[src/rtl/vu_pkg.sv]
// Shared types and helpers for the VU-meter window sequencer.
// Holds the sample width, the FSM state encoding, the level payload and saturating byte helpers.
package vu_pkg;

    localparam int unsigned SAMPLE_W = 8;

    typedef enum logic [1:0] {
        FILL = 2'd0,
        SCAN = 2'd1,
        DONE = 2'd2
    } state_e;

    typedef struct packed {
        logic [SAMPLE_W-1:0] avg;
        logic [SAMPLE_W-1:0] peak;
        logic [SAMPLE_W-1:0] hold;
    } level_t;

    // Magnitude of a signed byte; -128 has no positive twin and clamps to 127.
    function automatic logic [SAMPLE_W-1:0] abs_sat8(input logic signed [SAMPLE_W-1:0] x);
        logic [SAMPLE_W-1:0] u;
        u = $unsigned(x);
        if (u == 8'h80) begin
            return 8'h7F;
        end
        if (u[SAMPLE_W-1]) begin
            return SAMPLE_W'(~u + 8'd1);
        end
        return u;
    endfunction

    function automatic logic [SAMPLE_W-1:0] sat_sub8(input logic [SAMPLE_W-1:0] a,
                                                     input logic [SAMPLE_W-1:0] b);
        return (a > b) ? SAMPLE_W'(a - b) : '0;
    endfunction

endpackage

[src/rtl/vu_abs_acc.sv]
// Magnitude datapath for one window scan: sums |byte| and tracks the largest |byte|.
// The sum is one window deep wide (SAMPLE_W + LOG2N bits), so it cannot wrap.
module vu_abs_acc
    import vu_pkg::*;
#(
    parameter int unsigned LOG2N = 4
) (
    input  logic                        clk,
    input  logic                        rst,
    input  logic                        clr,
    input  logic                        en,
    input  logic signed [SAMPLE_W-1:0]  data,
    output logic [SAMPLE_W+LOG2N-1:0]   sum,
    output logic [SAMPLE_W-1:0]         pk
);

    localparam int unsigned SUM_W = SAMPLE_W + LOG2N;

    logic [SAMPLE_W-1:0] mag;

    assign mag = abs_sat8(data);

    always_ff @(posedge clk) begin
        if (rst || clr) begin
            sum <= '0;
            pk  <= '0;
        end else if (en) begin
            sum <= SUM_W'(sum + SUM_W'(mag));
            if (mag > pk) begin
                pk <= mag;
            end
        end
    end

endmodule

[src/rtl/vu_window_ctrl.sv]
// VU-meter window sequencer: accepts samples, drives the external window shift,
// scans the window after every HOP samples and publishes average, peak and decaying peak-hold.
module vu_window_ctrl
    import vu_pkg::*;
#(
    parameter int unsigned N_SAMPLES = 16,
    parameter int unsigned LOG2N     = 4,
    parameter int unsigned W         = 8 * N_SAMPLES,
    parameter int unsigned HOP       = 16,
    parameter int unsigned DECAY     = 1
) (
    input  logic                 clk,
    input  logic                 rst,
    input  logic                 s_valid,
    input  logic [SAMPLE_W-1:0]  s_data,
    output logic                 s_ready,
    output logic                 win_shift,
    output logic [SAMPLE_W-1:0]  win_data,
    input  logic [W-1:0]         win_bus,
    output logic [SAMPLE_W-1:0]  level_avg,
    output logic [SAMPLE_W-1:0]  level_peak,
    output logic [SAMPLE_W-1:0]  peak_hold,
    output logic                 level_valid,
    output logic                 busy
);

    localparam int unsigned         SUM_W    = SAMPLE_W + LOG2N;
    localparam logic [LOG2N-1:0]    LAST_IDX = LOG2N'(N_SAMPLES - 1);
    localparam logic [LOG2N-1:0]    HOP_LAST = LOG2N'(HOP - 1);
    localparam logic [SAMPLE_W-1:0] DECAY_B  = SAMPLE_W'(DECAY);

    state_e               state_q;
    state_e               state_d;
    logic [LOG2N-1:0]     samp_cnt;
    logic [LOG2N-1:0]     hop_cnt;
    logic                 primed;
    logic [LOG2N-1:0]     idx;
    logic                 accept;
    logic                 trigger;
    logic                 acc_en;
    logic [SAMPLE_W-1:0]  scan_byte;
    logic [SUM_W-1:0]     sum;
    logic [SAMPLE_W-1:0]  pk;
    logic [SAMPLE_W-1:0]  hold_dec;
    level_t               level_q;

    assign accept   = s_valid && s_ready;
    assign win_data = s_data;

    // The measurement fires on the accept that completes the first full window,
    // then on every HOP-th accept after it.
    assign trigger = accept &&
                     ((primed  && (hop_cnt  == HOP_LAST)) ||
                      (!primed && (samp_cnt == LAST_IDX)));

    // State register
    always_ff @(posedge clk) begin
        if (rst) begin
            state_q <= FILL;
        end else begin
            state_q <= state_d;
        end
    end

    // Next-state logic
    always_comb begin
        state_d = state_q;
        case (state_q)
            FILL: begin
                if (trigger) begin
                    state_d = SCAN;
                end
            end
            SCAN: begin
                if (idx == LAST_IDX) begin
                    state_d = DONE;
                end
            end
            DONE: begin
                state_d = FILL;
            end
            default: begin
                state_d = FILL;
            end
        endcase
    end

    // Output decode
    always_comb begin
        s_ready   = 1'b0;
        win_shift = 1'b0;
        busy      = 1'b0;
        acc_en    = 1'b0;
        case (state_q)
            FILL: begin
                s_ready   = !rst;
                win_shift = s_valid && !rst;
            end
            SCAN: begin
                busy   = 1'b1;
                acc_en = 1'b1;
            end
            DONE: begin
                busy = 1'b1;
            end
            default: begin
                busy = 1'b0;
            end
        endcase
    end

    // Priming and hop counters
    always_ff @(posedge clk) begin
        if (rst) begin
            samp_cnt <= '0;
            hop_cnt  <= '0;
            primed   <= 1'b0;
        end else if (accept) begin
            if (!primed) begin
                if (samp_cnt == LAST_IDX) begin
                    primed  <= 1'b1;
                    hop_cnt <= '0;
                end else begin
                    samp_cnt <= LOG2N'(samp_cnt + LOG2N'(1));
                end
            end else if (hop_cnt == HOP_LAST) begin
                hop_cnt <= '0;
            end else begin
                hop_cnt <= LOG2N'(hop_cnt + LOG2N'(1));
            end
        end
    end

    // Scan index walks oldest to newest byte while in SCAN
    always_ff @(posedge clk) begin
        if (rst || (state_q != SCAN)) begin
            idx <= '0;
        end else begin
            idx <= LOG2N'(idx + LOG2N'(1));
        end
    end

    assign scan_byte = win_bus[{idx, 3'b000} +: SAMPLE_W];

    vu_abs_acc #(
        .LOG2N (LOG2N)
    ) u_abs_acc (
        .clk  (clk),
        .rst  (rst),
        .clr  (trigger),
        .en   (acc_en),
        .data (scan_byte),
        .sum  (sum),
        .pk   (pk)
    );

    assign hold_dec = sat_sub8(level_q.hold, DECAY_B);

    // Level registers load as DONE exits; level_valid marks the following FILL cycle
    always_ff @(posedge clk) begin
        if (rst) begin
            level_q     <= '0;
            level_valid <= 1'b0;
        end else begin
            level_valid <= (state_q == DONE);
            if (state_q == DONE) begin
                level_q.avg  <= SAMPLE_W'(sum >> LOG2N);
                level_q.peak <= pk;
                level_q.hold <= (pk > hold_dec) ? pk : hold_dec;
            end
        end
    end

    assign level_avg  = level_q.avg;
    assign level_peak = level_q.peak;
    assign peak_hold  = level_q.hold;

endmodule
[config.mk]
export PLATFORM = asap7
export DESIGN_NAME = vu_window_ctrl
export DESIGN_NICKNAME = d
export VERILOG_FILES = /design/src/rtl/vu_pkg.sv /design/src/rtl/vu_abs_acc.sv /design/src/rtl/vu_window_ctrl.sv
export SDC_FILE = /design/constraint.sdc
export NUM_CORES = 1
export LEC_CHECK = 0
export ABC_CLOCK_PERIOD_IN_PS = 819
export BUFFER_PORTS_ARGS = -buffer_cell BUFx2_ASAP7_75t_R
export CAP_MARGIN = 20
export CELL_PAD_IN_SITES_DETAIL_PLACEMENT = 1
export CELL_PAD_IN_SITES_GLOBAL_PLACEMENT = 1
export CORE_ASPECT_RATIO = 0.7
export CORE_UTILIZATION = 44
export CORNER = BC
export CTS_CLUSTER_SIZE = 40
export DETAILED_ROUTE_END_ITERATION = 8
export PLACE_DENSITY_LB_ADDON = 0.25
export REMOVE_ABC_BUFFERS = 1
export SYNTH_ARGS = -nofsm -noshare
export SYNTH_HDL_FRONTEND = slang
export SYNTH_SLANG_ARGS = --single-unit
[constraint.sdc]
# times in ps, capacitances in fF
create_clock -name clk -period 819 [get_ports clk]
set_input_delay 40.95 -clock clk [delete_from_list [all_inputs] [get_ports clk]]
set_output_delay 40.95 -clock clk [all_outputs]
set_load 2 [all_outputs]
; Word level (Yosys, flattened, before mapping)
; Index checks and enable logic that the tools add are counted.
[op_classes]
magnitude_cmp = 3
shift = 1
n_addsub = 6
n_bitwise = 3
n_eq_ne = 9
reduce_logical = 17
n_mux = 21
[op_table]
columns = op, count
row1 = indexed part select 128 x 8 -> 8 bit, 1
row2 = 2-to-1 mux 8 bit, 6
row3 = > comparator 8 bit, 2
row4 = adder 12 x 8 -> 12 bit, 1
row5 = "adder 4 x 1 -> 4 bit, second input constant", 3
row6 = "== test 4 bit, second input constant", 3
row7 = 2-to-1 mux 4 bit, 3
row8 = 2-to-1 mux 1 bit, 9
row9 = "adder 8 x 1 -> 8 bit, second input constant", 1
row10 = "== test 8 bit, second input constant", 1
row11 = "> comparator 8 x 1 -> 1 bit, second input constant", 1
row12 = NOT 8 bit, 1
row13 = "subtractor 8 x 1 -> 8 bit, second input constant", 1
row14 = AND reduction 2 bit, 3
row15 = logical AND 1 bit, 5
row16 = 2-to-1 mux 2 bit, 2
row17 = "!= test 2 x 1 -> 1 bit, second input constant", 2
row18 = one-hot mux 2 bit (2 select lines), 1
row19 = logical OR 1 bit, 3
row20 = AND reduction 3 bit, 1
row21 = "== test 2 x 1 -> 1 bit, second input constant", 1
row22 = "== test 2 bit, second input constant", 1
row23 = zero test 1 bit, 2
row24 = zero test 2 bit, 1
row25 = other kinds (4), 5
[word_totals]
elab_cells = 71
input_bits = 139
reg_bits = 60

; Longest topological paths before layout
; Gate-level depths: netlist of the first run.
[logic_depth]
ltp_word = 8
depth_mapped = 18

; Cells and area by module
; A second synthesis of the first run with hierarchy kept.
[unflattened]
hier_cells = 746
area_unflattened_um2 = 82.654
[by_module_without_submodules]
columns = module, instances, area_per_inst_um2, cells_each
row1 = vu_window_ctrl, 1, 58.028, 542
row2 = vu_abs_acc, 1, 24.626, 204

; Worst setup path after synthesis of the first run
; Ideal clock, no wire load.
[synth_path]
path_kind = register to register
startpoint = register idx[0]
endpoint = register u_abs_acc.sum[6]
slack_ps = 413.9
setup_time_ps = 15.3
path_buffers = 2
stages_incl_launch_ff = 19
required_ps = 803.7
t_arrival_ps = 389.8
cell_sequence = DFFHQNx1 > BUFx6f > BUFx12f > OR2x2 > OAI21x1 > AOI211x1 > AOI22x1 > AND5x2 > AO32x2 > INVx3 > FAx1 > INVx1 > OA211x2 > OA22x2 > MAJx2 > MAJx2 > XNOR2x2 > OR3x1 > AND3x1
[synth_between]
elab_chain_len = 7
word_cells_on_any_way = 11
[synth_lines]
columns = item, line_no
row1 = from (decl), vu_window_ctrl.sv:37  ; logic [LOG2N-1:0] idx;
row2 = from (signal assigned), vu_window_ctrl.sv:139  ; idx <= LOG2N'(idx + LOG2N'(1));
row3 = indexed part select 128 x 8 -> 8 bit *, vu_window_ctrl.sv:143  ; assign scan_byte = win_bus[{idx, 3'b000} +: SAMPLE_W];
row4 = NOT 8 bit, vu_pkg.sv:27  ; return SAMPLE_W'(~u + 8'd1);
row5 = adder 8 x 1 -> 8 bit, vu_pkg.sv:27
row6 = 2-to-1 mux 8 bit, vu_pkg.sv:26  ; if (u[SAMPLE_W-1]) begin
row7 = 2-to-1 mux 8 bit, vu_pkg.sv:29  ; return u;
row8 = 2-to-1 mux 8 bit *, vu_pkg.sv:26
row9 = adder 12 x 8 -> 12 bit *, vu_abs_acc.sv:28  ; sum <= SUM_W'(sum + SUM_W'(mag));
row10 = to (signal assigned), vu_abs_acc.sv:28
row11 = to (decl), vu_abs_acc.sv:13  ; output logic [SAMPLE_W+LOG2N-1:0] sum,
; Mark *: on every way between the ends. The rest lies on a longest branch, timed or not. The select of a mux whose other input is x is not followed.
; A chain may end at the register's enable or synchronous reset.

; Final worst setup path of the first run
; Same ends and word-level chain as after synthesis.

==> flow_summary.yaml, run 1 <==
outcome:
  outcome: "complete, no violations"
clocking:
  cts_tree: "done"
  clock_path_buffers: 2
  cts-buffers-inserted: 9
  clock_latency_ps: 46
  postCtsSetupRepairBufs: 0
  ctsResizeCount: 0
  cts_sinks: 58
  ctsHtreeMaxLevel: 3
  root_buffer: "BUFx4"
  cts.clk_slew.worst_paths_ps: 16
  holdBufCountCts: 0
critical_path:
  cp-end-kind: "flop"
  cp-startpoint: "idx[0]"
  reg2reg_depth: 17
  arrival_ps: 582
  path_class: "reg -> reg"
  path_max_fanout: 78
  cp.required_ps: 856
  start_kind: "flop"
  r2r-start: "idx[0]"
placed_design:
  place_area_um2: 86.27
  dp_slack_ps: 289.5
  dp_cells: 862
  io_buffers: 157
  gp_congestion: 0.5703
  hpwl_mm: 1.566
die:
  start_util_pct: 45.11
  die-area_um2: 231.6
  pin_count: 175
  die_h_um: 13.04
  core-area_um2: 169.7
  die_w_um: 17.77
  rows: 40
pwr:
  vdd_drop_max_uv: 1037
  p_total_mw: 0.2854
  p_per_area_nw_per_um2: 3208
  leakage_nw: 59.09
drt:
  viasPerCell: 7.490
  ant_nets: 0
  num_vias: 6576
  drc: 0
  wl_per_cell_um: 2.268
  firstDrtPassIters: 4
  drt_iter0_markers: 183
  wl_mm: 1.991
synthesis:
  yosysWarnings: 1
  synth.avg_cell_area_um2: 0.1143
  yosysTopAreaCell: "DFFHQNx1"
  ys_seq_elements: 58
  synthFlopType: "DFFHQNx1"
  netlist_top_cells_area: "DFFHQNx1, OA211x2, NAND2x1"
  yosysSeqAreaShare_pct: 22.09
  synthCells: 670
  synth_top_area_share_pct: 22.09
  async_flop_share_pct: 0
  syn_area_um2: 76.56
  synth.distinct_cells: 46
min_path:
  min_from: "rst"
  whs_path_depth: 2
  hold_class: "in -> reg"
global_routing:
  first_global_vias: 6529
  grt_max_degree: 79
  grt_first_pass_wirelength_mm: 3.101
  grt.overflow.total: 0
  track_usage_pct: 10.12
timing:
  rsz0062_at_grt: "no"
  setup_ws_ps: 273.9
  final-setup-viol-count: 0
  fin_setup_tns_ps: 0
  worst_slew_pin_slew_ps: 210.1
  hold_viol: 0
  slew_headroom_pct: 34.34
  finalClockSkew_ps: 2.842
  max_freq_mhz: 1835
  finalCritPeriodShare_pct: 66.55
  drv_slew: 0
  finalCriticalPeriod_ps: 545.1
  holdWs_ps: 13.28
cells_and_area:
  final_area_um2: 88.95
  area_delta_synth_final_pct: 16.19
  drive_above_1_share_pct: 46.49
  diodes: 0
  final_cells: 878
  fill_cells: 1289
  finish.net_count: 933
  fin_util_pct: 52.41
run:
  maxCapViolations: 0
critical path: stages, from the launching register on:
cell	delay (ps)
DFFHQNx2	74
BUFx3	53
NAND2x1	33
OA211x2	24
AOI211x1	13
AOI22x1	24
AND5x2	38
AO32x2	33
INVx3	11
FAx1	24
INVx1	13
OA211x2	24
OA22x2	21
MAJx2	21
MAJx2	22
XNOR2x2	23
OR3x1	13
AND3x1	18
path summary, 6_finish.rpt:
kind / end / slack (ps)
worst max-delay path: u_abs_acc.sum[6] / 274
worst min-delay path: samp_cnt[3] / 13
worst max register to register: u_abs_acc.sum[6] / 274
worst min register to register: samp_cnt[3] / 37
synthesized netlist by cell type, types with 2 or more instances:
cell type  number
OAI21x1        33
INVx3           2
OA211x2        73
BUFx2          30
OA31x2          2
OR2x2          24
BUFx3          10
OA21x2         19
OR4x1           3
NAND3x1         3
AOI22x1         8
AND2x2         34
AOI211x1       17
OR5x1           3
AND3x1         29
DFFHQNx1       58
AOI21x1         5
OR3x1          14
INVx2           2
AO22x2          2
AND5x2          2
NOR2x1         25
OAI22x1         4
INVx1          91
NOR3x1          4
NAND2x1        83
MAJx2          14
AO21x1         32
BUFx12f         2
AND4x1          3
XNOR2x2        14
BUFx6f          4
AO22x1          8
state kept, by name (all words and copies together), names as in the netlist:
name,flops
level_valid,1
u_abs_acc.pk,7
samp_cnt,4
u_abs_acc.sum,12
idx,4
peak_hold,8
primed,1
state_q,2
level_peak,7
level_avg,8
hop_cnt,4
cell type report:
| class | instances | area [um^2] | share of cell area [%] |
|---|---|---|---|
| Timing Repair Buffer | 158 | 11.53 | 12.97 |
| Tie cell | 1 | 0.04374 | 0.04917 |
| Inverter | 95 | 4.243 | 4.770 |
| Multi-Input combinational cell | 470 | 51.19 | 57.55 |
| Clock buffer | 16 | 2.683 | 3.016 |
| Tap cell | 80 | 2.333 | 2.623 |
| Sequential cell | 58 | 16.93 | 19.03 |
layout by cell type (no fill, tap or decap), types with 3 or more instances in the layout:
cell type and count:
XNOR2x2 14, AOI211x1 17, OR2x2 24, INVx1 91, OR3x1 14, BUFx4 9, OAI21x1 33, OR4x1 3
MAJx2 14, AO22x1 8, AND3x1 29, OAI22x1 4, DFFHQNx1 57, NAND2x1 83, AND4x1 3, OA21x2 19
OA211x2 73, BUFx2 158, AO21x1 32, AND2x2 34, NOR2x1 25, AOI22x1 8, NAND3x1 3, OR5x1 3
AOI21x1 5, BUFx12 3, NOR3x1 4
report_power, final:
group          internal [mW]  total [mW]  switching (mW)
Clock                 0.0875       0.130          0.0428
Sequential             0.107       0.107        0.000235
Combinational         0.0261      0.0481          0.0220
Total                  0.220       0.285          0.0650
cell families (layout without fill, tap and decap cells):
| group | count (synthesis) | in the layout | synth area share (%) |
|---|---|---|---|
| and+or+nand+nor | 229 | 229 | 27.69 |
| AOI/OAI and AO/OA | 211 | 211 | 33.37 |
| buffers and inverters | 141 | 269 | 10.99 |
| DFF | 58 | 58 | 22.09 |
| adders and majority gates | 15 | 15 | 2.666 |
| xor gates and xnor gates | 15 | 15 | 3.142 |
| other | 1 | 1 | 0.05713 |
per-layer routing:
metal  vias to the layer above  global-route usage [%]  routed length (um)  share of wire (%)
M7                           -                       0                   0                  0
M6                           2                  0.2629                   3               0.15
M5                          10                   2.789                 117                5.9
M4                         142                   3.082                 157                7.9
M3                         375                   19.52                 891                 45
M2                        3501                   23.75                 821                 41
M1                        2546                       -                   -                  -
Power figures use the tool's default switching activity.
==> run 2: changes to the inputs <==
--- a/config.mk
+++ b/config.mk
@@ -5,13 +5,13 @@
 export SDC_FILE = /design/constraint.sdc
 export NUM_CORES = 1
 export LEC_CHECK = 0
-export ABC_CLOCK_PERIOD_IN_PS = 819
+export ABC_CLOCK_PERIOD_IN_PS = 510
 export BUFFER_PORTS_ARGS = -buffer_cell BUFx2_ASAP7_75t_R
 export CAP_MARGIN = 20
 export CELL_PAD_IN_SITES_DETAIL_PLACEMENT = 1
 export CELL_PAD_IN_SITES_GLOBAL_PLACEMENT = 1
 export CORE_ASPECT_RATIO = 0.7
-export CORE_UTILIZATION = 44
+export CORE_UTILIZATION = 41
 export CORNER = BC
 export CTS_CLUSTER_SIZE = 40
 export DETAILED_ROUTE_END_ITERATION = 8
==> constraint.sdc (replaced) <==
# times in ps, capacitances in fF
create_clock -name clk -period 510 [get_ports clk]
set_input_delay 25.5 -clock clk [delete_from_list [all_inputs] [get_ports clk]]
set_output_delay 25.5 -clock clk [all_outputs]
set_load 2 [all_outputs]
==> flow_summary.yaml, run 2 (same netlist as run 1, synthesis figures left out) <==
outcome:
  outcome: "complete, no violations"
timing:
  finalClockSkew_ps: 3.787
  finalCritPeriodShare_pct: 91.69
  finalCriticalPeriod_ps: 467.6
  hold_viol: 0
  max_freq_mhz: 2139
  drv_slew: 0
  worst_slew_pin_slew_ps: 130.1
  slew_headroom_pct: 59.35
  final-setup-viol-count: 0
  rsz0062_at_grt: "no"
  setup_ws_ps: 42.40
critical_path:
  arrival_ps: 508
  start_kind: "flop"
  path_class: "reg -> reg"
  cp-end-kind: "flop"
  cp.required_ps: 550
  r2r_slack_ps: 42
  worst_path_max_delay_cell: "DFFHQNx2"
  path_buf_inv: 3
  cpLargestDelayFamily: "compound AO/OA/AOI/OAI gates"
  cpPeakStageDelay_ps: 62
  path_max_fanout: 59
  crit_chain: "BUFx24 -> NAND2x1 -> OA211x2 -> AOI211x1 -> AOI22x1 -> AND5x2 -> AO32x2 -> INVx3 -> FAx1 -> INVx1 -> OA211x2 -> OA22x2 -> MAJx2 -> MAJx2 -> XNOR2x2 -> OR3x1 -> AND3x1"
placed_design:
  dp_slack_ps: 59.41
  io_buffers: 157
  place_area_um2: 87.23
  hpwl_mm: 1.587
  gp_congestion: 0.5768
global_routing:
  first_global_vias: 6520
  m2_usage_pct: 22.60
  grt_max_degree: 60
  track_usage_pct: 9.476
  busiest_layer: "M2"
  m3_usage_pct: 17.85
  grt_first_pass_wirelength_mm: 3.088
  use_m4_pct: 2.771
  grt.overflow.total: 0
clocking:
  postCtsSetupRepairBufs: 0
  holdBufCountCts: 1
  cts_tree: "done"
  root_buffer: "BUFx4"
  cts-buffers-inserted: 9
  ctsHtreeMaxLevel: 3
  cts.clk_slew.worst_paths_ps: 18
  clock_latency_ps: 47
  cts_sinks: 58
  clock_path_buffers: 2
  ctsResizeCount: 0
die:
  pin_count: 175
  die_w_um: 18.33
  die-area_um2: 246.2
  start_util_pct: 41.54
  core-area_um2: 184.3
  die_h_um: 13.43
  rows: 42
drt:
  wl_m3_um: 889
  m4_length_um: 159
  ant_nets: 0
  wl_mm: 1.982
  drt_iter0_markers: 143
  m2_length_um: 817
  num_vias: 6570
  firstDrtPassIters: 4
  wl_per_cell_um: 2.232
  drc: 0
  viasPerCell: 7.399
run:
  maxCapViolations: 0
min_path:
  hold_class: "in -> reg"
cells_and_area:
  layout_commonest_cell: "BUFx2"
  largest_reg_flops: 12
  finish.net_count: 939
  diodes: 0
  area_delta_synth_final_pct: 16.55
  layout_common_cells: "BUFx2, INVx1, NAND2x1"
  drive_above_1_share_pct: 46.89
  top_register: "u_abs_acc.sum"
  final_area_um2: 89.23
pwr:
  vdd_drop_max_uv: 1943
  p_total_mw: 0.4056
  leakage_nw: 60.17
  p_per_area_nw_per_um2: 4545
run 2: per-stage QoR:
step | TNS (ps) | utilization, % | std cells | hold slack (ps)
after detailed placement | 0 | 47.33 | 871 | 36.41
after floorplan | -2546 | - | 624 | 20.23
after global placement | 0 | 47.33 | 871 | 36.21
after CTS | 0 | 48.41 | 888 | 9.043
after global routing | 0 | 48.41 | 888 | 11.66
final | 0 | 48.41 | 888 | 10.94
run 2: final cells by class:
type / instances / area (um^2)
fill: 1336 / 95.09
multi-input combinational: 470 / 51.19
sequential: 58 / 16.93
timing repair buffer: 164 / 12.45
inverter: 95 / 4.243
tap: 84 / 2.449
clock buffer: 10 / 1.356
clock inverter: 6 / 0.5686
tie: 1 / 0.04374
run 2: path summary, 6_finish.rpt:
path | startpoint | cells past startpoint | endpoint
min | rst | 3 | samp_cnt[3]
min reg2reg | hop_cnt[3] | 1 | hop_cnt[3]
max reg2reg | idx[0] | 17 | u_abs_acc.sum[6]
max | idx[0] | 17 | u_abs_acc.sum[6]
run 2: power by group:
group          internal, mW  switching [mW]  leakage (nW)
sequential            0.171        0.000380          9.61
clock                0.0767          0.0803          1.58
combinational        0.0423          0.0350          49.0
run 2: routing by layer:
| layer | up-vias | share of wire [%] |
|---|---|---|
| M7 | - | 0 |
| M6 | 0 | 0.15 |
| M5 | 8 | 5.7 |
| M4 | 138 | 8.0 |
| M3 | 341 | 45 |
| M2 | 3525 | 41 |
| M1 | 2558 | - |
run 2: worst reg2reg max path, delay by kind of cell (launching register included):
kind	cells	stage delay, ps
DFF	1	62
buffers and inverters	3	56
and+or+nand+nor	4	118
xor gates and xnor gates	1	23
adders and majority gates	3	67
AOI/OAI and AO/OA	6	137
==> run 3: changes to the inputs <==
--- a/config.mk
+++ b/config.mk
@@ -17,6 +17,7 @@
 export DETAILED_ROUTE_END_ITERATION = 8
 export PLACE_DENSITY_LB_ADDON = 0.25
 export REMOVE_ABC_BUFFERS = 1
+export SETUP_SLACK_MARGIN = 50.0
 export SYNTH_ARGS = -nofsm -noshare
 export SYNTH_HDL_FRONTEND = slang
 export SYNTH_SLANG_ARGS = --single-unit
==> flow_summary.yaml, run 3 (same netlist as run 1, synthesis figures left out) <==
outcome:
  outcome: "complete, no violations"
min_path:
  min_from: "rst"
  hold_class: "in -> reg"
  whs_path_depth: 3
critical_path:
  crit_cells: 17
  path_max_fanout: 59
  cp-startpoint: "idx[0]"
  path_class: "reg -> reg"
  cpLargestDelayFamily: "compound AO/OA/AOI/OAI gates"
  path_buf_inv: 3
  arrival_ps: 490
  start_kind: "flop"
  cpPeakStageDelay_ps: 53
  r2r-start: "idx[0]"
  worst_path_max_delay_cell: "DFFHQNx2"
  cp.required_ps: 550
  crit_chain: "BUFx24 -> NAND2x1 -> OA211x2 -> AOI211x1 -> AOI22x1 -> AND5x2 -> AO32x2 -> INVx3 -> FAx1 -> INVx1 -> OA211x2 -> OA22x2 -> MAJx2 -> MAJx2 -> XNOR2x2 -> OR3x1 -> AND3x1"
  cp-end-kind: "flop"
  r2r_slack_ps: 61
  reg2reg_depth: 17
placed_design:
  hpwl_mm: 1.587
  dp_cells: 871
  gp_congestion: 0.5768
  place_area_um2: 87.23
  io_buffers: 157
  dp_slack_ps: 59.41
cells_and_area:
  largest_reg_flops: 12
  final_cells: 890
  drive_above_1_share_pct: 47.02
  finish.net_count: 941
  layout_commonest_cell: "BUFx2"
  final_area_um2: 89.48
  area_delta_synth_final_pct: 16.87
  layout_common_cells: "BUFx2, INVx1, NAND2x1"
  fill_cells: 1337
  fin_util_pct: 48.54
  diodes: 0
  top_register: "u_abs_acc.sum"
global_routing:
  grt_first_pass_wirelength_mm: 3.088
  grt.overflow.total: 0
  m3_usage_pct: 17.85
  first_global_vias: 6520
  busiest_layer: "M2"
  track_usage_pct: 9.476
  grt_max_degree: 60
  use_m4_pct: 2.771
  m2_usage_pct: 22.60
clocking:
  clock_path_buffers: 2
  cts_tree: "done"
  root_buffer: "BUFx4"
  cts.clk_slew.worst_paths_ps: 18
  cts_sinks: 58
  clock_latency_ps: 47
  ctsHtreeMaxLevel: 3
  cts-buffers-inserted: 9
die:
  start_util_pct: 41.54
  pin_count: 175
  core-area_um2: 184.3
  die_h_um: 13.43
  die-area_um2: 246.2
  rows: 42
  die_w_um: 18.33
drt:
  num_vias: 6622
  ant_nets: 0
  drt_iter0_markers: 173
  drc: 0
  wl_mm: 1.989
  viasPerCell: 7.440
  firstDrtPassIters: 4
  wl_per_cell_um: 2.235
run:
  maxCapViolations: 0
timing:
  setup_ws_ps: 60.59
  finalCritPeriodShare_pct: 88.12
  final-setup-viol-count: 0
  hold_viol: 0
  max_freq_mhz: 2225
  drv_slew: 0
  rsz0062_at_grt: "no"
  slew_headroom_pct: 58.91
  finalClockSkew_ps: 3.914
  worst_slew_pin_slew_ps: 131.5
  finalCriticalPeriod_ps: 449.4
pwr:
  p_per_area_nw_per_um2: 4531
  leakage_nw: 60.66
  vdd_drop_max_uv: 1929
[run 3: cell types whose count changed in the layout (fill, tap and decap cells not counted)]
| cell | delta |
|---|---|
| BUFx3 | +1 |
| BUFx6f | +1 |
| INVx2 | -1 |
| INVx3 | +1 |
[run 3: power by group]
part | internal (mW) | switching [mW]
Clock | 0.0767 | 0.0801
Combinational | 0.0423 | 0.0350
Sequential | 0.171 | 0.000380
[run 3: worst paths after layout]
path	endpoint
setup / recovery	u_abs_acc.sum[6]
hold / removal	samp_cnt[3]
setup reg to reg	u_abs_acc.sum[6]
hold reg to reg	hop_cnt[3]
[run 3: area by class of cell]
cell class / count / area (um^2) / share of cell area (%)
clock buffer: 10 / 1.356 / 1.515
sequential: 58 / 16.93 / 18.92
tap: 84 / 2.449 / 2.737
multi-input combinational: 470 / 51.19 / 57.21
timing repair buffer: 166 / 12.68 / 14.18
tie: 1 / 0.04374 / 0.04888
inverter: 95 / 4.257 / 4.758
clock inverter: 6 / 0.5686 / 0.6355
[run 3: metal layers]
layer / vias to the layer above / routed length [um] / share of wire, %
M7: - / 0 / 0
M6: 0 / 3 / 0.15
M5: 8 / 115 / 5.8
M4: 140 / 153 / 7.7
M3: 354 / 889 / 45
M2: 3558 / 827 / 42
M1: 2562 / - / -
[run 3: what timing repair did]
action | in CTS | in global routing
hold endpoints to repair | 6 | 0
hold buffers | 1 | 0
setup endpoints to repair | 0 | 2
gates resized for setup | 0 | 1
setup buffers | 0 | 2
[run 3: per-stage QoR]
stage	setup TNS [ps]	hold slack [ps]	power (mW)
after global placement	0	36.21	0.2545
after global routing	0	11.66	0.4159
after detailed placement	0	36.41	0.2552
after floorplan	-2546	20.23	0.2247
after CTS	0	9.043	0.4081
final	0	11.65	0.4054
[run 3: worst register-to-register path: stages, from the launching register on]
cell	delay, ps
DFFHQNx2	53
BUFx24	27
NAND2x1	44
OA211x2	23
AOI211x1	12
AOI22x1	23
AND5x2	37
AO32x2	33
INVx3	11
FAx1	25
INVx1	13
OA211x2	24
OA22x2	21
MAJx2	21
MAJx2	22
XNOR2x2	23
OR3x1	13
AND3x1	18
